**config.mk**
```make
export PLATFORM = ihp-sg13g2
export DESIGN_NAME = arbitro_escrita_registradores_flat
export DESIGN_NICKNAME = d
export VERILOG_FILES = /design/src/rtl/arbitro_escrita_registradores_if.sv /design/src/rtl/arbitro_escrita_registradores.sv /design/src/flat_wrapper.sv
export SDC_FILE = /design/constraint.sdc
export NUM_CORES = 1
export LEC_CHECK = 0
export BUFFER_PORTS_ARGS = -buffer_cell sg13g2_buf_4
export CAP_MARGIN = 10
export CORE_ASPECT_RATIO = 1.1
export CORE_UTILIZATION = 40
export CTS_CLUSTER_DIAMETER = 120
export CTS_CLUSTER_SIZE = 7
export DETAILED_ROUTE_END_ITERATION = 10
export PLACE_DENSITY = 0.69
export SLEW_MARGIN = 20
export SYNTH_ARGS = -nofsm -noshare
export SYNTH_HDL_FRONTEND = slang
export SYNTH_SLANG_ARGS = --single-unit
```
**constraint.sdc**
```tcl
create_clock -name Clock -period 1.3 [get_ports Clock]
set_clock_uncertainty 0.15 [all_clocks]
set_input_delay 0.195 -clock Clock [delete_from_list [all_inputs] [get_ports Clock]]
set_output_delay 0.195 -clock Clock [all_outputs]
set_load 0.01 [all_outputs]
```
**src/rtl/arbitro_escrita_registradores_if.sv**
```systemverilog
// Write-port bus between the register-bank arbiter, the datapath (A),
// the long-latency unit (B) and the register bank.
interface arbitro_escrita_registradores_if #(
    parameter int unsigned PROFUNDIDADE = 4,
    parameter int unsigned LARGURA      = 32
);
    localparam int unsigned OCUP_W = $clog2(PROFUNDIDADE + 1);

    logic               regWriteA;
    logic [4:0]         regEscritaA;
    logic [LARGURA-1:0] DadosEscritaA;
    logic               validB;
    logic               readyB;
    logic [4:0]         regEscritaB;
    logic [LARGURA-1:0] DadosEscritaB;
    logic [4:0]         regLeitura1;
    logic [4:0]         regLeitura2;
    logic               Pendente1;
    logic               Pendente2;
    logic               Parada;
    logic               regWrite;
    logic [4:0]         regEscrita;
    logic [LARGURA-1:0] DadosEscrita;
    logic [OCUP_W-1:0]  Ocupacao;

    modport slave (
        input  regWriteA, regEscritaA, DadosEscritaA,
        input  validB, regEscritaB, DadosEscritaB,
        input  regLeitura1, regLeitura2,
        output readyB, Pendente1, Pendente2, Parada,
        output regWrite, regEscrita, DadosEscrita, Ocupacao
    );

    modport master (
        output regWriteA, regEscritaA, DadosEscritaA,
        output validB, regEscritaB, DadosEscritaB,
        output regLeitura1, regLeitura2,
        input  readyB, Pendente1, Pendente2, Parada,
        input  regWrite, regEscrita, DadosEscrita, Ocupacao
    );
endinterface

```
**src/rtl/arbitro_escrita_registradores.sv**
```systemverilog
// Register-bank write-port arbiter: datapath (A) has priority, B results are
// queued in a small FIFO, drained in idle cycles, with a starvation-forced drain.
module arbitro_escrita_registradores #(
    parameter int unsigned PROFUNDIDADE = 4,
    parameter int unsigned MAX_ESPERA   = 8,
    parameter int unsigned LARGURA      = 32
) (
    input logic                            Clock,
    input logic                            Reset_n,
    arbitro_escrita_registradores_if.slave bus
);
    localparam int unsigned PTR_W  = $clog2(PROFUNDIDADE);
    localparam int unsigned OCUP_W = $clog2(PROFUNDIDADE + 1);
    localparam int unsigned ESP_W  = $clog2(MAX_ESPERA + 1);
    localparam int unsigned REG_W  = 5;

    typedef enum logic [1:0] {
        OCIOSO    = 2'd0,
        ESPERANDO = 2'd1,
        FORCANDO  = 2'd2
    } estado_t;

    estado_t                 r_estado, w_estado_prox;
    logic [PROFUNDIDADE-1:0] r_valido;
    logic [REG_W-1:0]        r_reg   [PROFUNDIDADE];
    logic [LARGURA-1:0]      r_dados [PROFUNDIDADE];
    logic [PTR_W-1:0]        r_ptr_esc, r_ptr_lei;
    logic [OCUP_W-1:0]       r_ocup, w_ocup_prox;
    logic [ESP_W-1:0]        r_espera, w_espera_prox;

    logic               w_a_ativo, w_parada, w_cabeca_valida;
    logic               w_conc_a, w_conc_b, w_ready;
    logic               w_enfileira, w_pop, w_negado, w_mata_push;
    logic               w_pend1, w_pend2;
    logic [REG_W-1:0]   w_reg_banco;
    logic [LARGURA-1:0] w_dados_banco;

    // Grant and FIFO control, all decided from registered state
    assign w_a_ativo       = bus.regWriteA && (bus.regEscritaA != '0);
    assign w_parada        = (r_estado == FORCANDO);
    assign w_cabeca_valida = (r_ocup != '0) && r_valido[r_ptr_lei];
    assign w_conc_a        = !w_parada && w_a_ativo;
    assign w_conc_b        = !w_conc_a && w_cabeca_valida;
    assign w_ready         = (r_ocup != OCUP_W'(PROFUNDIDADE));
    assign w_enfileira     = bus.validB && w_ready && (bus.regEscritaB != '0);
    assign w_pop           = (r_ocup != '0) && (w_conc_b || !r_valido[r_ptr_lei]);
    assign w_negado        = w_cabeca_valida && w_conc_a;
    assign w_mata_push     = w_conc_a && (bus.regEscritaB == bus.regEscritaA);
    assign w_ocup_prox     = r_ocup + OCUP_W'(w_enfileira) - OCUP_W'(w_pop);

    always_comb begin
        w_espera_prox = r_espera;
        if (w_pop) begin
            w_espera_prox = '0;
        end else if (w_negado) begin
            w_espera_prox = r_espera + ESP_W'(1);
        end
    end

    always_comb begin
        w_estado_prox = r_estado;
        case (r_estado)
            OCIOSO: begin
                if (w_ocup_prox != '0) w_estado_prox = ESPERANDO;
            end
            ESPERANDO: begin
                if (w_ocup_prox == '0) begin
                    w_estado_prox = OCIOSO;
                end else if (w_espera_prox == ESP_W'(MAX_ESPERA)) begin
                    w_estado_prox = FORCANDO;
                end
            end
            FORCANDO: begin
                w_estado_prox = (w_ocup_prox != '0) ? ESPERANDO : OCIOSO;
            end
            default: w_estado_prox = OCIOSO;
        endcase
    end

    always_ff @(posedge Clock or negedge Reset_n) begin
        if (!Reset_n) begin
            r_estado <= OCIOSO;
            r_espera <= '0;
        end else begin
            r_estado <= w_estado_prox;
            r_espera <= w_espera_prox;
        end
    end

    // Valid bits and pointers; an A write kills any older queued copy of the same register
    always_ff @(posedge Clock or negedge Reset_n) begin
        if (!Reset_n) begin
            r_valido  <= '0;
            r_ptr_esc <= '0;
            r_ptr_lei <= '0;
            r_ocup    <= '0;
        end else begin
            for (int i = 0; i < int'(PROFUNDIDADE); i++) begin
                if (w_conc_a && (r_reg[i] == bus.regEscritaA)) r_valido[i] <= 1'b0;
            end
            if (w_pop) begin
                r_valido[r_ptr_lei] <= 1'b0;
                r_ptr_lei           <= r_ptr_lei + PTR_W'(1);
            end
            if (w_enfileira) begin
                r_valido[r_ptr_esc] <= !w_mata_push;
                r_ptr_esc           <= r_ptr_esc + PTR_W'(1);
            end
            r_ocup <= w_ocup_prox;
        end
    end

    always_ff @(posedge Clock) begin
        if (w_enfileira) begin
            r_reg[r_ptr_esc]   <= bus.regEscritaB;
            r_dados[r_ptr_esc] <= bus.DadosEscritaB;
        end
    end

    always_comb begin
        w_pend1 = 1'b0;
        w_pend2 = 1'b0;
        for (int i = 0; i < int'(PROFUNDIDADE); i++) begin
            if (r_valido[i] && (r_reg[i] == bus.regLeitura1)) w_pend1 = 1'b1;
            if (r_valido[i] && (r_reg[i] == bus.regLeitura2)) w_pend2 = 1'b1;
        end
        if (bus.regLeitura1 == '0) w_pend1 = 1'b0;
        if (bus.regLeitura2 == '0) w_pend2 = 1'b0;
    end

    always_comb begin
        w_reg_banco   = '0;
        w_dados_banco = '0;
        if (w_conc_a) begin
            w_reg_banco   = bus.regEscritaA;
            w_dados_banco = bus.DadosEscritaA;
        end else if (w_conc_b) begin
            w_reg_banco   = r_reg[r_ptr_lei];
            w_dados_banco = r_dados[r_ptr_lei];
        end
    end

    assign bus.readyB       = w_ready;
    assign bus.Parada       = w_parada;
    assign bus.Pendente1    = w_pend1;
    assign bus.Pendente2    = w_pend2;
    assign bus.regWrite     = w_conc_a || w_conc_b;
    assign bus.regEscrita   = w_reg_banco;
    assign bus.DadosEscrita = w_dados_banco;
    assign bus.Ocupacao     = r_ocup;
endmodule

```
**src/flat_wrapper.sv**
```systemverilog
// flat-port wrapper written by rule: the top's interface ports become plain ports
module arbitro_escrita_registradores_flat 
#(
    parameter int unsigned PROFUNDIDADE = 4,
    parameter int unsigned MAX_ESPERA   = 8,
    parameter int unsigned LARGURA      = 32
)
  (Clock, Reset_n, bus_regWriteA, bus_regEscritaA, bus_DadosEscritaA, bus_validB, bus_regEscritaB, bus_DadosEscritaB, bus_regLeitura1, bus_regLeitura2, bus_readyB, bus_Pendente1, bus_Pendente2, bus_Parada, bus_regWrite, bus_regEscrita, bus_DadosEscrita, bus_Ocupacao);
  arbitro_escrita_registradores_if #(.PROFUNDIDADE(PROFUNDIDADE), .LARGURA(LARGURA)) bus_i ();
  input logic Clock;
  input logic Reset_n;
  input wire logic [$bits(bus_i.regWriteA)-1:0] bus_regWriteA;
  input wire logic [$bits(bus_i.regEscritaA)-1:0] bus_regEscritaA;
  input wire logic [$bits(bus_i.DadosEscritaA)-1:0] bus_DadosEscritaA;
  input wire logic [$bits(bus_i.validB)-1:0] bus_validB;
  input wire logic [$bits(bus_i.regEscritaB)-1:0] bus_regEscritaB;
  input wire logic [$bits(bus_i.DadosEscritaB)-1:0] bus_DadosEscritaB;
  input wire logic [$bits(bus_i.regLeitura1)-1:0] bus_regLeitura1;
  input wire logic [$bits(bus_i.regLeitura2)-1:0] bus_regLeitura2;
  output wire logic [$bits(bus_i.readyB)-1:0] bus_readyB;
  output wire logic [$bits(bus_i.Pendente1)-1:0] bus_Pendente1;
  output wire logic [$bits(bus_i.Pendente2)-1:0] bus_Pendente2;
  output wire logic [$bits(bus_i.Parada)-1:0] bus_Parada;
  output wire logic [$bits(bus_i.regWrite)-1:0] bus_regWrite;
  output wire logic [$bits(bus_i.regEscrita)-1:0] bus_regEscrita;
  output wire logic [$bits(bus_i.DadosEscrita)-1:0] bus_DadosEscrita;
  output wire logic [$bits(bus_i.Ocupacao)-1:0] bus_Ocupacao;
  assign bus_i.regWriteA = bus_regWriteA;
  assign bus_i.regEscritaA = bus_regEscritaA;
  assign bus_i.DadosEscritaA = bus_DadosEscritaA;
  assign bus_i.validB = bus_validB;
  assign bus_i.regEscritaB = bus_regEscritaB;
  assign bus_i.DadosEscritaB = bus_DadosEscritaB;
  assign bus_i.regLeitura1 = bus_regLeitura1;
  assign bus_i.regLeitura2 = bus_regLeitura2;
  assign bus_readyB = bus_i.readyB;
  assign bus_Pendente1 = bus_i.Pendente1;
  assign bus_Pendente2 = bus_i.Pendente2;
  assign bus_Parada = bus_i.Parada;
  assign bus_regWrite = bus_i.regWrite;
  assign bus_regEscrita = bus_i.regEscrita;
  assign bus_DadosEscrita = bus_i.DadosEscrita;
  assign bus_Ocupacao = bus_i.Ocupacao;
  arbitro_escrita_registradores #(.PROFUNDIDADE(PROFUNDIDADE), .MAX_ESPERA(MAX_ESPERA), .LARGURA(LARGURA)) u_core (.Clock(Clock), .Reset_n(Reset_n), .bus(bus_i));
endmodule
```
**ihp-sg13g2_excerpts/config.mk**
```make
# From ihp-sg13g2/config.mk (excerpt)
# The design's config.mk overrides what is set with ?=.
export DONT_USE_CELLS += \
sg13g2_lgcp_1 \
sg13g2_sighold \
sg13g2_slgcp_1 \
sg13g2_dfrbp_2
export IO_PLACER_V ?= Metal2
export IO_PLACER_H ?= Metal3
export MIN_ROUTING_LAYER    ?= Metal2
export MAX_ROUTING_LAYER    ?= Metal5
```
**ihp-sg13g2_excerpts/tech.lef**
```lef
# From ihp-sg13g2/lef/sg13g2_tech.lef (excerpt)
LAYER Metal1
  TYPE ROUTING ;
  DIRECTION HORIZONTAL ;
  PITCH 0.42 ;
  WIDTH 0.16 ;
END Metal1
LAYER Metal2
  TYPE ROUTING ;
  DIRECTION VERTICAL ;
  PITCH 0.48 ;
  WIDTH 0.20 ;
END Metal2
LAYER Metal3
  TYPE ROUTING ;
  DIRECTION HORIZONTAL ;
  PITCH 0.42 ;
  WIDTH 0.20 ;
END Metal3
LAYER Metal4
  TYPE ROUTING ;
  DIRECTION VERTICAL ;
  PITCH 0.48 ;
  WIDTH 0.20 ;
END Metal4
LAYER Metal5
  TYPE ROUTING ;
  DIRECTION HORIZONTAL ;
  PITCH 0.42 ;
  WIDTH 0.20 ;
END Metal5
# From ihp-sg13g2/lef/sg13g2_stdcell.lef (excerpt)
SITE CoreSite
  CLASS CORE ;
  SIZE 0.48 BY 3.78 ;
END CoreSite
```
**ihp-sg13g2_excerpts/setRC.tcl**
```tcl
# From ihp-sg13g2/setRC.tcl (excerpt)
# kohm/um and pF/um, for estimates until the routed wires are extracted.
set_layer_rc -layer Metal2 -resistance 2.53519E-03 -capacitance 1.69121E-04
set_layer_rc -layer Metal3 -resistance 1.54329E-03 -capacitance 1.82832E-04
set_layer_rc -layer Metal4 -resistance 6.31424E-04 -capacitance 1.66454E-04
set_layer_rc -layer Metal5 -resistance 6.84051E-04 -capacitance 8.57431E-05
set_wire_rc -signal -resistance 2.07259E-03 -capacitance 1.73072E-04
set_wire_rc -clock -resistance 2.48603E-03 -capacitance 1.44812E-04
```
**ihp-sg13g2_excerpts/cells.lib**
```liberty
/* Excerpt of the cell library that the flow read, with its values unchanged. Cells: for some kinds
   of gate, the type with the most total area after synthesis of run 1. Some cells of the worst
   setup path after layout of run 1 are included. Delay tables are given for some arcs of that path.
   Where several tables fit an arc's edges, the slowest sets its delay; tables that set no delay on
   this path are left out. Further tables are examples, with their first few index points only.
   Everything else is left out. */
/* ihp-sg13g2/lib/sg13g2_stdcell_typ_1p20V_25C.lib */
library (sg13g2_stdcell_typ_1p20V_25C) {
  delay_model : table_lookup;
  capacitive_load_unit (1,pf);
  leakage_power_unit : "1pW";
  time_unit : "1ns";
  voltage_unit : "1V";
  input_threshold_pct_fall : 50;
  input_threshold_pct_rise : 50;
  nom_temperature : 25;
  nom_voltage : 1.2;
  output_threshold_pct_fall : 50;
  output_threshold_pct_rise : 50;
  slew_lower_threshold_pct_fall : 20;
  slew_lower_threshold_pct_rise : 20;
  slew_upper_threshold_pct_fall : 80;
  slew_upper_threshold_pct_rise : 80;
  operating_conditions (sg13g2_stdcell_typ_1p20V_25C) {
    process : 1;
    temperature : 25;
    voltage : 1.2;
  }
  lu_table_template (TIMING_DELAY_7x7ds1) {
    variable_1 : input_net_transition;
    variable_2 : total_output_net_capacitance;
  }
  power_lut_template (passive_POWER_7x1ds1) {
    variable_1 : input_transition_time;
  }
  cell (sg13g2_a22oi_1) {
    area : 10.8486;
    cell_leakage_power : 138.865;
    pin (Y) {
      direction : "output";
      function : "!((A1*A2)+(B1*B2))";
      max_capacitance : 0.3;
    }
    pin (A1) {
      direction : "input";
      capacitance : 0.00310361;
    }
    pin (A2) {
      direction : "input";
      capacitance : 0.00309569;
    }
    pin (B1) {
      direction : "input";
      capacitance : 0.00303787;
    }
    pin (B2) {
      direction : "input";
      capacitance : 0.00301539;
    }
  }
  cell (sg13g2_buf_16) {
    area : 45.36;
    pin (X) {
      direction : "output";
      function : "A";
      max_capacitance : 4.8;
      timing () {
        related_pin : "A";
        timing_sense : positive_unate;
        timing_type : combinational;
        cell_rise (TIMING_DELAY_7x7ds1) {
          index_1 ("0.0186, 0.0966, 0.174, 0.3294, 0.6408, 1.263, 2.5074");
          index_2 ("0.001, 0.3744, 0.624, 1.0368, 1.728, 2.88, 4.8");
          values ( \
            "0.0559696, 0.129942, 0.174003, 0.246122, 0.366899, 0.567565, 0.901839", \
            "0.09361, 0.168776, 0.212744, 0.284899, 0.405533, 0.606663, 0.940961", \
            "0.118026, 0.195208, 0.238981, 0.311206, 0.431669, 0.632459, 0.966917", \
            "0.153532, 0.234971, 0.278392, 0.350112, 0.470125, 0.670778, 1.00496", \
            "0.20233, 0.294003, 0.336776, 0.408536, 0.527923, 0.72739, 1.06152", \
            "0.267844, 0.375442, 0.419163, 0.490642, 0.60992, 0.808407, 1.14129", \
            "0.357741, 0.487835, 0.534002, 0.609052, 0.728364, 0.926306, 1.25873" \
          );
        }
      }
    }
    pin (A) {
      direction : "input";
      capacitance : 0.0170499;
    }
  }
  cell (sg13g2_dfrbpq_1) {
    area : 48.9888;
    cell_leakage_power : 510.516;
    pin (Q) {
      direction : "output";
      function : "IQ";
      max_capacitance : 0.3;
    }
    pin (CLK) {
      direction : "input";
      capacitance : 0.00276968;
      internal_power () {
        rise_power (passive_POWER_7x1ds1) {
          index_1 ("0.0186, 0.0966, 0.174");
          values ( \
            "0.0110468, 0.0106605, 0.0106869" \
          );
        }
      }
    }
    pin (D) {
      direction : "input";
      capacitance : 0.00141962;
    }
    pin (RESET_B) {
      direction : "input";
      capacitance : 0.00508666;
    }
    ff (IQ,IQN) {
      clear : "RESET_B'";
      clocked_on : "CLK";
      next_state : "D";
    }
  }
  cell (sg13g2_dfrbpq_2) {
    area : 50.8032;
    pin (Q) {
      direction : "output";
      function : "IQ";
      max_capacitance : 0.6;
      timing () {
        related_pin : "CLK";
        timing_sense : non_unate;
        timing_type : rising_edge;
        cell_rise (TIMING_DELAY_7x7ds1) {
          index_1 ("0.0186, 0.0966, 0.174, 0.3294, 0.6408, 1.263, 2.5074");
          index_2 ("0.001, 0.0468, 0.078, 0.1296, 0.216, 0.36, 0.6");
          values ( \
            "0.167479, 0.239245, 0.282804, 0.354412, 0.474129, 0.673521, 1.006", \
            "0.205028, 0.276785, 0.320311, 0.392013, 0.511729, 0.711206, 1.04357", \
            "0.230715, 0.302456, 0.345941, 0.417511, 0.537241, 0.736556, 1.0695", \
            "0.269105, 0.340814, 0.384362, 0.455974, 0.575667, 0.774967, 1.10725", \
            "0.3243, 0.396061, 0.439583, 0.511148, 0.630938, 0.830225, 1.16242", \
            "0.400433, 0.47233, 0.515871, 0.587529, 0.707205, 0.906748, 1.23883", \
            "0.502744, 0.575123, 0.618683, 0.690349, 0.810033, 1.00941, 1.34157" \
          );
        }
      }
    }
    pin (CLK) {
      direction : "input";
      capacitance : 0.00277906;
    }
    pin (D) {
      direction : "input";
      capacitance : 0.00142328;
    }
    pin (RESET_B) {
      direction : "input";
      capacitance : 0.00513072;
    }
    ff (IQ,IQN) {
      clear : "RESET_B'";
      clocked_on : "CLK";
      next_state : "D";
    }
  }
  cell (sg13g2_mux2_1) {
    area : 18.144;
    cell_leakage_power : 246.339;
    pin (X) {
      direction : "output";
      function : "(!S*A0)+(S*A1)";
      max_capacitance : 0.3;
    }
    pin (A0) {
      direction : "input";
      capacitance : 0.00278055;
    }
    pin (A1) {
      direction : "input";
      capacitance : 0.00288461;
    }
    pin (S) {
      direction : "input";
      capacitance : 0.00505031;
    }
  }
  cell (sg13g2_mux4_1) {
    area : 38.1024;
    pin (X) {
      direction : "output";
      function : "(A0*(!S0*!S1))+(A1*(S0*!S1))+(A2*(!S0*S1))+(A3*(S0*S1))";
      max_capacitance : 0.3;
      timing () {
        related_pin : "S1";
        timing_sense : negative_unate;
        timing_type : combinational;
        when : "(A0 * !A2 * !S0)";
        cell_fall (TIMING_DELAY_7x7ds1) {
          index_1 ("0.0186, 0.0966, 0.174, 0.3294, 0.6408, 1.263, 2.5074");
          index_2 ("0.001, 0.0234, 0.039, 0.0648, 0.108, 0.18, 0.3");
          values ( \
            "0.10757, 0.187725, 0.227155, 0.288156, 0.384656, 0.544167, 0.809322", \
            "0.14176, 0.220658, 0.260218, 0.320721, 0.417458, 0.57696, 0.842318", \
            "0.163474, 0.241906, 0.281089, 0.341114, 0.437953, 0.597489, 0.862644", \
            "0.193493, 0.271724, 0.310685, 0.370476, 0.46678, 0.625706, 0.890717", \
            "0.236059, 0.314133, 0.353394, 0.413567, 0.509536, 0.668131, 0.93233", \
            "0.29287, 0.371868, 0.411329, 0.471705, 0.568457, 0.727318, 0.99131", \
            "0.36921, 0.450182, 0.490405, 0.551917, 0.650193, 0.81168, 1.07771" \
          );
        }
      }
    }
    pin (A0) {
      direction : "input";
      capacitance : 0.0027824;
    }
    pin (A1) {
      direction : "input";
      capacitance : 0.00275974;
    }
    pin (A2) {
      direction : "input";
      capacitance : 0.00278105;
    }
    pin (A3) {
      direction : "input";
      capacitance : 0.00284281;
    }
    pin (S0) {
      direction : "input";
      capacitance : 0.00824878;
    }
    pin (S1) {
      direction : "input";
      capacitance : 0.00501805;
    }
  }
  cell (sg13g2_xor2_1) {
    area : 14.5152;
    cell_leakage_power : 184.817;
    pin (X) {
      direction : "output";
      function : "(A^B)";
      max_capacitance : 0.3;
    }
    pin (A) {
      direction : "input";
      capacitance : 0.00574527;
    }
    pin (B) {
      direction : "input";
      capacitance : 0.00513561;
    }
  }
}
```
# Cells and area after synthesis of run 1, for the excerpt's cell types
# synth_cells_by_type
cell_type	count	total_area_um2
dfrbpq_1	165	8083.2
mux2_1	146	2649.0
mux4_1	38	1447.9
xor2_1	49	711.2
a22oi_1	37	401.4
buf_16	8	362.9
other types (27)	265	2460.3
total	708	16115.9

# Cell delays on the worst setup path of the routed design of run 1
# Extracted parasitics: loads include the wires, and delays are computed at the effective capacitance, not at the whole load.
# layout_launch
path_type	reg-to-output
launch_clock_arrival_ns	0.3700
# layout_arcs
cell_type	arc	edge_in_out	wire_delay_in_ns	input_slew_ns	load_cap_pF	cell_delay_ns	t_out_ns
dfrbpq_2	CLK -> Q	rise -> rise	0.0000	0.0264	0.0189	0.1992	0.5692
buf_1	A -> X	rise -> rise	0.0001	0.0508	0.0069	0.0808	0.6502
buf_4	A -> X	rise -> rise	0.0001	0.0380	0.0849	0.1487	0.7989
buf_16	A -> X	rise -> rise	0.0020	0.0994	0.0865	0.1108	0.9118
buf_8	A -> X	rise -> rise	0.0029	0.0375	0.0243	0.0741	0.9888
mux4_1	S1 -> X	rise -> fall	0.0003	0.0258	0.0102	0.1435	1.1326
a22oi_1	B1 -> Y	fall -> rise	0.0002	0.0590	0.0038	0.0896	1.2224
inv_1	A -> Y	rise -> fall	0.0000	0.0761	0.0116	0.0680	1.2904
buf_8	A -> X	fall -> fall	0.0002	0.0516	0.0190	0.0851	1.3756
# layout_path_end
arrival_ns	1.3762
required_ns	0.9550
path_slack_ns	-0.4212

==> impl_metrics.toml, run 1 <==
[detailed_routing]
drt_wl_total_um = 32500
drt_iter0_markers = 298
antenna_left = 0
via_per_inst = 5.45
drc = 0
detailroute.via_count = 6340
wl_per_cell_um = 28.0
dr.pass1.iters = 4

[logic_synthesis]
synth-seq-area-share_pct = 50.2
ys_ff_latch = 165
yosysTopAreaCellShare_pct = 50.2
syn_area_mm2 = 0.0161
synth_top_cell_by_area = "dfrbpq_1"
synth_ff_type = "dfrbpq_1"
yosys_warnings = 1
synth_area_leaders = "dfrbpq_1 (50%), mux2_1 (16%), mux4_1 (9.0%)"
synth_cell_types = 33
synthCells = 708
synth_area_per_cell_um2 = 22.8

[final_layout]
seq_area_mm2 = 0.00812
final_net_count = 1246
final_area_mm2 = 0.0234
drive_gt1_share_pct = 27.2
multiInputGateArea_mm2 = 0.00678
fin_cells = 1163
antenna_cells = 0
area_growth_pct = 45.5
largest_reg_flops = 128
filler_cell_count = 1935

[power_and_ir_drop]
power.density_mw_per_mm2 = 1100
ir_drop_mv = 19.5
p_leak_nw = 1260
power_mw = 25.9

[floorplan]
die_h_um = 246
rows = 55
core_mm2 = 0.0397
start_util_pct = 40.6
io_pins = 133
die_area_mm2 = 0.0556
tap_cells = 0
die_w_um = 226

[global_route]
grt_max_degree = 17
track_usage_pct = 7.81
grt_pass1_vias = 6943
overflow = 0
antenna_found_initial = 0
grt_first_pass_wirelength_um = 50100

[outcome]
status = "finished with violations"
violations = "max-fanout violations, negative setup slack"

[sta]
max_slew_margin_pct = 90.4
min_period_ns = 1.72
finalSetupViolations = 163
rsz0062_at_grt = "true"
worst_slack_ns = -0.421
finalHoldViolCount = 0
drv_fanout = 1
period_share_pct = 132
fmax_mhz = 581
tns_ns = -22.55
worstMarginPinSlew_ns = 0.240
slew_viol_final = 0

[setup_path]
crit_path_start_kind = "flop"
path_max_fanout = 8
arrival_ns = 1.38
cp.required_ns = 0.95
critPathTopFamily = "buffers and inverters"
critPathMaxStageDelay_ns = 0.20
worstSetupPathType = "flop to primary output"
path_cells = "buf_1, buf_4, buf_16, buf_8, mux4_1, a22oi_1, inv_1, buf_8"
cp-end-kind = "primary output"
slowest_stage = "dfrbpq_2"
crit_buf_inv = 6
cp.depth = 8
cpMostUsedCell = "buf_8"
reg2reg_depth = 10

[clock_network]
clock-sinks = 165
clk_path_buf_depth = 3
cts_buffers = 49
cts_tree = "built"
worstSkewPairLatency_ns = 0.37
root_buffer = "buf_8"
cts_htree_levels = 5
clkTransAtPathRegs_ns = 0.03

[worst_hold_path]
min_delay_path_depth = 3
worst_hold_path_type = "input pin to flop"

[flow_run]
maxCapViolCount = 0

[place]
placed_cell_area_mm2 = 0.0197
dp.cells = 1030
dp_worst_setup_slack_ns = -0.300
hpwl_um = 24400
numPortBuffers = 132
finalWeightedCongestion = 0.517
path summary, 6_finish.rpt:
path	startpoint	to	slack, ns
max	u_core.r_ptr_lei[0]$_DFFE_PN0P_	bus_DadosEscrita[15]	-0.42
min in group asynchronous	Reset_n	u_core.r_espera[0]$_DFF_PN0_	0.27
max in group asynchronous	Reset_n	u_core.bus.Ocupacao[0]$_DFF_PN0_	0.49
min reg2reg	u_core.r_espera[3]$_DFF_PN0_	u_core.r_espera[3]$_DFF_PN0_	0.16
max reg2reg	u_core.r_estado[0]$_DFFE_PN0P_	u_core.r_valido[0]$_DFF_PN0_	-0.11
min	bus_regEscritaB[0]	u_core.r_reg[3][0]$_DFFE_PP_	0.03
stage by stage:
step,hold WS (ns),utilization [%]
floorplan,0.110,-
global placement,0.149,49.6
detailed placement,0.156,49.6
CTS,0.00696,57.8
global route,0.0279,59.0
finish,0.0283,59.0
synth_stat cells (16+ instances only):
library cell / instances
dfrbpq_1: 165
a22oi_1: 37
o21ai_1: 21
mux4_1: 38
nand2_1: 16
buf_2: 16
mux2_1: 146
buf_1: 41
buf_4: 19
inv_1: 46
xor2_1: 49
xnor2_1: 20
layer usage:
layer | routed length [um] | vias up | share of wire [%] | global-route usage (%)
Metal4 | 828 | 0 | 2.5 | 0.124
Metal5 | 0 | - | 0 | 0
Metal2 | 17700 | 2808 | 54 | 19.4
Metal3 | 14000 | 102 | 43 | 12.4
Metal1 | - | 3430 | - | -
placed cells by master (no fill, tap or decap), types with 36 or more instances in the layout:
master	synthesis	layout
buf_1	41	79
buf_16	8	46
dlygate4sd3_1	0	36
xor2_1	49	49
buf_8	2	82
inv_1	46	48
dfrbpq_1	165	147
mux2_1	146	146
a22oi_1	37	37
buf_4	19	126
mux4_1	38	38
tiehi	1	148
layout make-up:
cell class | count | area share [%]
Clock buffer | 51 | 6.48
Tie cell | 148 | 4.58
Multi-Input combinational cell | 410 | 28.9
Clock inverter | 5 | 0.116
Inverter | 46 | 1.11
Timing Repair Buffer | 338 | 24.2
Sequential cell | 165 | 34.6
report_power, final:
group | switching (mW) | total, mW | internal [mW]
clock network | 1.70 | 5.38 | 3.68
logic | 3.20 | 9.16 | 5.95
registers | 1.02 | 11.4 | 10.3
total | 5.92 | 25.9 | 20.0
tightest hold or removal path, cell delays in order:
cell	delay (ns)
buf_4	0.07
buf_1	0.12
mux2_1	0.13
cells by family after synthesis:
family,share of synthesized area [%]
and+or+nand+nor,5.07
AOI/OAI and AO/OA,4.54
other,0.0450
buffers and inverters,8.56
muxes,25.4
xor gates and xnor gates,6.21
DFF,50.2
timing repair:
action                                 CTS  global route
pin swaps                               42            28
hold buffers                            36             0
setup endpoints to repair              193           206
gates cloned                             0             0
resized for setup                       94            48
endpoints found under the hold margin  144             0
setup buffers                           34            15
(Power assumes the default switching activity.)
==> inputs of run 2 (changes only) <==
- CORE_UTILIZATION: 40 -> 52
- MAX_ROUTING_LAYER: not set -> Metal4
- PLACE_DENSITY: 0.69 -> 0.85
- SETUP_SLACK_MARGIN: not set -> 0.05
==> impl_metrics.toml, run 2 (synthesis gave the netlist of run 1 again) <==
[outcome]
status = "finished with violations"
violations = "max-fanout violations, negative setup slack"

[place]
finalWeightedCongestion = 0.682
dp.cells = 1036
hpwl_um = 24900
placed_cell_area_mm2 = 0.0198
numPortBuffers = 132
dp_worst_setup_slack_ns = -0.215

[power_and_ir_drop]
power.density_mw_per_mm2 = 1120
ir_drop_mv = 18.1
p_leak_nw = 705
power_mw = 26.6

[clock_network]
clock-sinks = 165
worstSkewPairLatency_ns = 0.37
clkTransAtPathRegs_ns = 0.03
cts_tree = "built"
root_buffer = "buf_8"
clk_path_buf_depth = 3
cts_htree_levels = 5
cts_buffers = 49

[global_route]
track_usage_pct = 15.1
overflow = 0
antenna_found_initial = 0
grt_first_pass_wirelength_um = 55100
grt_max_degree = 17
grt_pass1_vias = 7270

[sta]
min_period_ns = 1.81
finalHoldViolCount = 0
drv_fanout = 1
slew_viol_final = 0
rsz0062_at_grt = "true"
worst_slack_ns = -0.510
max_slew_margin_pct = 90.1
finalSetupViolations = 203
period_share_pct = 139
whs_ns = 0.0274
worstMarginPinSlew_ns = 0.248
fmax_mhz = 552

[detailed_routing]
drt_wl_total_um = 38500
dr_wl_metal3_um = 14500
wl_per_cell_um = 33.3
dr.pass1.iters = 5
antenna_left = 0
detailroute.via_count = 6953
drc = 0
via_per_inst = 6.01
drt_iter0_markers = 578
wl_metal4_um = 1330
wl_metal2_um = 22600

[setup_path]
reg2reg_depth = 9
r2r_start = "u_core.bus.Ocupacao[2]$_DFF_PN0_"
path_max_fanout = 8
cp.required_ns = 0.95
cp-end-kind = "primary output"
crit_path_start = "u_core.r_estado[0]$_DFFE_PN0P_"
worstSetupPathType = "flop to primary output"
arrival_ns = 1.47
cp-endpoint = "bus_DadosEscrita[4]"
critPathMaxStageDelay_ns = 0.18
slowest_stage = "dfrbpq_2"
r2r_slack_ns = -0.21
path_cells = "inv_2, a221oi_1, buf_2, nor2_2, buf_8, buf_16, a22oi_1, inv_2, buf_8"
crit_path_start_kind = "flop"
worstReg2RegEnd = "u_core.r_reg[3][4]$_DFFE_PP_"

[floorplan]
die_h_um = 220
die_area_mm2 = 0.0446
die_w_um = 203
start_util_pct = 53.0
tap_cells = 0
core_mm2 = 0.0304
io_pins = 133
rows = 48

[final_layout]
area_growth_pct = 47.5
largest_reg_flops = 128
antenna_cells = 0
final_area_mm2 = 0.0238
layout_commonest_cell = "dfrbpq_1"
final_net_count = 1241
drive_gt1_share_pct = 28.4
fin_cells = 1157
mostFrequentLayoutCells = "dfrbpq_1 (149), tiehi (148), mux2_1 (145), buf_4 (121), buf_8 (92)"

[worst_hold_path]
worst_hold_path_type = "input pin to flop"

[flow_run]
maxCapViolCount = 0
-- run 2: final cells by class --
cell class	count	area, um^2
Clock buffer	50	1510
Clock inverter	5	27.2
Fill cell	979	6630
Inverter	46	265
Multi-Input combinational cell	410	6790
Sequential cell	165	8110
Tie cell	148	1070
Timing Repair Buffer	333	5980
-- run 2: how the worst min path moves through the flow --
| stage | from | end | slack, ns | cells after the start |
|---|---|---|---|---|
| 6_report | bus_regEscritaB[3] | u_core.r_reg[3][3]$_DFFE_PP_ | 0.03 | 3 |
| 5_1_grt | bus_regEscritaB[3] | u_core.r_reg[3][3]$_DFFE_PP_ | 0.01 | 3 |
| 4_1_cts | bus_regEscritaB[0] | u_core.r_reg[3][0]$_DFFE_PP_ | 0.002 | 3 |
| 3_5_place_dp | u_core.r_espera[3]$_DFF_PN0_ | u_core.r_espera[3]$_DFF_PN0_ | 0.16 | 2 |
| 3_3_place_gp | u_core.r_espera[3]$_DFF_PN0_ | u_core.r_espera[3]$_DFF_PN0_ | 0.15 | 2 |
| 2_1_floorplan | u_core.r_estado[0]$_DFFE_PN0P_ | u_core.r_estado[0]$_DFFE_PN0P_ | 0.11 | 1 |
-- run 2: report_power, final --
part / switching [mW] / total (mW) / internal (mW)
sequential: 1.15 / 11.5 / 10.3
combinational: 3.55 / 9.71 / 6.17
clock: 1.76 / 5.43 / 3.67
total: 6.46 / 26.6 / 20.2
-- run 2: what timing repair did --
item | 4_1_cts | 5_1_grt
setup endpoints to repair | 197 | 208
pin swaps | 22 | 27
hold buffers | 33 | 3
gates resized for setup | 98 | 64
setup buffers | 21 | 12
hold endpoints to repair | 129 | 1
-- run 2: through the flow --
step / TNS [ns] / utilization, %
after floorplan: -7.09 / -
after global placement: -18.79 / 65.2
after detailed placement: -23.51 / 65.2
after CTS: -32.08 / 75.7
after global routing: -60.66 / 78.2
final: -45.37 / 78.2
-- run 2: critical path, delay by kind of cell (launching register included) --
kind | cells | cell delay, ns
buffers and inverters | 6 | 0.51
and+or+nand+nor | 1 | 0.10
AOI/OAI and AO/OA | 2 | 0.29
DFF | 1 | 0.18
-- run 2: routing by layer --
layer,vias up,track usage (%),part of all wire [%]
Metal1,3434,-,-
Metal2,3304,30.5,59
Metal4,0,0,3.4
Metal5,-,-,0
Metal3,215,14.9,38
==> inputs of run 3 (changes only) <==
- HOLD_SLACK_MARGIN: not set -> 0.12
- REMOVE_ABC_BUFFERS: not set -> 1
==> impl_metrics.toml, run 3 (synthesis gave the netlist of run 1 again) <==
[outcome]
status = "finished with violations"
violations = "max-fanout violations, negative setup slack"

[sta]
max_slew_margin_pct = 88.1
drv_fanout = 1
fmax_mhz = 561
finalSetupViolations = 205
slew_viol_final = 0
worst_slack_ns = -0.483
worstMarginPinSlew_ns = 0.298
rsz0062_at_grt = "true"
finalHoldViolCount = 0
min_period_ns = 1.78
period_share_pct = 137

[power_and_ir_drop]
ir_drop_mv = 28.1
power.density_mw_per_mm2 = 1120
p_leak_nw = 697

[setup_path]
path_cells = "mux4_1, nand2_2, nor2_2, buf_8, buf_8, a22oi_1, inv_1, buf_8"
reg2reg_depth = 11
crit_buf_inv = 4
cpMostUsedCell = "buf_8"
critPathMaxStageDelay_ns = 0.22
path_max_fanout = 6
crit_path_start_kind = "flop"
slowest_stage = "dfrbpq_1"
r2r_start = "u_core.bus.Ocupacao[2]$_DFF_PN0_"
worstReg2RegEnd = "u_core.r_valido[0]$_DFF_PN0_"
arrival_ns = 1.44
r2r_slack_ns = -0.32
cp-end-kind = "primary output"
worstSetupPathType = "flop to primary output"
critPathTopFamily = "buffers and inverters"
cp.required_ns = 0.95

[final_layout]
layout_commonest_cell = "dfrbpq_1"
final_area_mm2 = 0.0240
fin_util_pct = 78.8
final_net_count = 1258
mostFrequentLayoutCells = "dfrbpq_1 (149), tiehi (148), mux2_1 (146), buf_4 (115), buf_8 (108)"
drive_gt1_share_pct = 29.1
largest_reg_flops = 128
antenna_cells = 0
area_growth_pct = 48.6

[flow_run]
maxCapViolCount = 0

[global_route]
track_usage_pct = 14.7
grt_pass1_vias = 7319
overflow = 0
grt_first_pass_wirelength_um = 53600
grt_max_degree = 17
antenna_found_initial = 0

[detailed_routing]
dr.pass1.iters = 5
wl_per_cell_um = 32.6
via_per_inst = 5.98
antenna_left = 0
detailroute.via_count = 7019
drt_wl_total_um = 38200
drc = 0
drt_iter0_markers = 437

[worst_hold_path]
holdPathEnd = "u_core.bus.Ocupacao[0]$_DFF_PN0_"
min_delay_path_depth = 6
worst_hold_path_type = "input pin to flop"
holdCritStartpoint = "bus_validB"

[clock_network]
root_buffer = "buf_8"
cts-hold-fix-buffers = 38
clkTransAtPathRegs_ns = 0.03
clock-sinks = 165
cts_tree = "built"
worstSkewPairLatency_ns = 0.37
cts_htree_levels = 5
cts_buffers = 49
clk_path_buf_depth = 3

[place]
hpwl_um = 24200
placed_cell_area_mm2 = 0.0196
finalWeightedCongestion = 0.663
numPortBuffers = 132

[floorplan]
tap_cells = 0
die_area_mm2 = 0.0446
rows = 48
die_w_um = 203
die_h_um = 220
core_mm2 = 0.0304
io_pins = 133
start_util_pct = 53.0
==> run 3: cell count changes in the layout (fill, tap and decap cells not counted), moves of 2 or more <==
cell,delta
buf_2,+10
a21oi_2,+2
inv_1,+2
inv_2,-2
buf_4,-6
a21oi_1,-2
buf_16,-5
dlygate4sd3_1,+2
buf_8,+16
==> run 3: repair_timing <==
item,CTS,global route
setup buffers,35,20
pin swaps,41,35
setup endpoints to repair,203,209
endpoints found under the hold margin,170,1
gates resized for setup,123,75
gates cloned,0,0
==> run 3: per-layer routing <==
metal	global-route usage, %	up-vias	routed length (um)	share of wire [%]
Metal1	-	3460	-	-
Metal2	28.5	3338	21700	57
Metal3	15.1	221	14700	39
Metal4	0.485	0	1800	4.7
Metal5	-	-	0	0
==> run 3: final cells by class <==
class                   instances  area [um^2]
inverters                      46          261
fillers                       977         6440
tie cells                     148         1070
repair buffers                350         6170
clock inverters                 5         27.2
multi-input cells             410         6800
clock buffers                  49         1500
flip-flops and latches        165         8110
==> run 3: where the power goes <==
| part | internal (mW) | total (mW) | switching [mW] |
|---|---|---|---|
| registers | 10.3 | 11.4 | 1.10 |
| logic | 6.28 | 9.93 | 3.65 |
| clock network | 3.66 | 5.39 | 1.73 |
| total | 20.3 | 26.8 | 6.48 |
==> run 3: how the worst max path moves through the flow <==
| stage | startpoint | to | slack (ns) | cells past startpoint |
|---|---|---|---|---|
| floorplan | u_core.r_estado[0]$_DFFE_PN0P_ | bus_DadosEscrita[0] | -1.82 | 5 |
| global placement | bus_regEscritaA[2] | bus_DadosEscrita[26] | -0.46 | 10 |
| detailed placement | bus_regEscritaA[2] | bus_DadosEscrita[2] | -0.45 | 10 |
| CTS | u_core.r_ptr_lei[0]$_DFFE_PN0P_ | bus_DadosEscrita[18] | -0.41 | 8 |
| global route | u_core.bus.Ocupacao[0]$_DFF_PN0_ | bus_DadosEscrita[23] | -0.56 | 9 |
| finish | u_core.r_valido[0]$_DFF_PN0_ | bus_DadosEscrita[23] | -0.48 | 8 |
==> run 3: through the flow <==
step / total power, mW / instances / TNS [ns] / setup slack, ns / hold WS (ns)
after global placement: 18.9 / 1036 / -57.39 / -0.462 / 0.152
after detailed placement: 19.1 / 1036 / -60.42 / -0.454 / 0.159
after global routing: 27.7 / 1173 / -67.95 / -0.560 / 0.141
after floorplan: 16.4 / 769 / -281.78 / -1.82 / 0.110
final: 26.8 / 1173 / -56.51 / -0.483 / 0.156
after CTS: 25.7 / 1158 / -37.01 / -0.414 / 0.0899
==> run 3: tightest hold or removal path: stages <==
cell and delay, ns:
buf_4 0.06, inv_1 0.04, a221oi_1 0.06, buf_4 0.10, buf_8 0.08, xor2_1 0.09
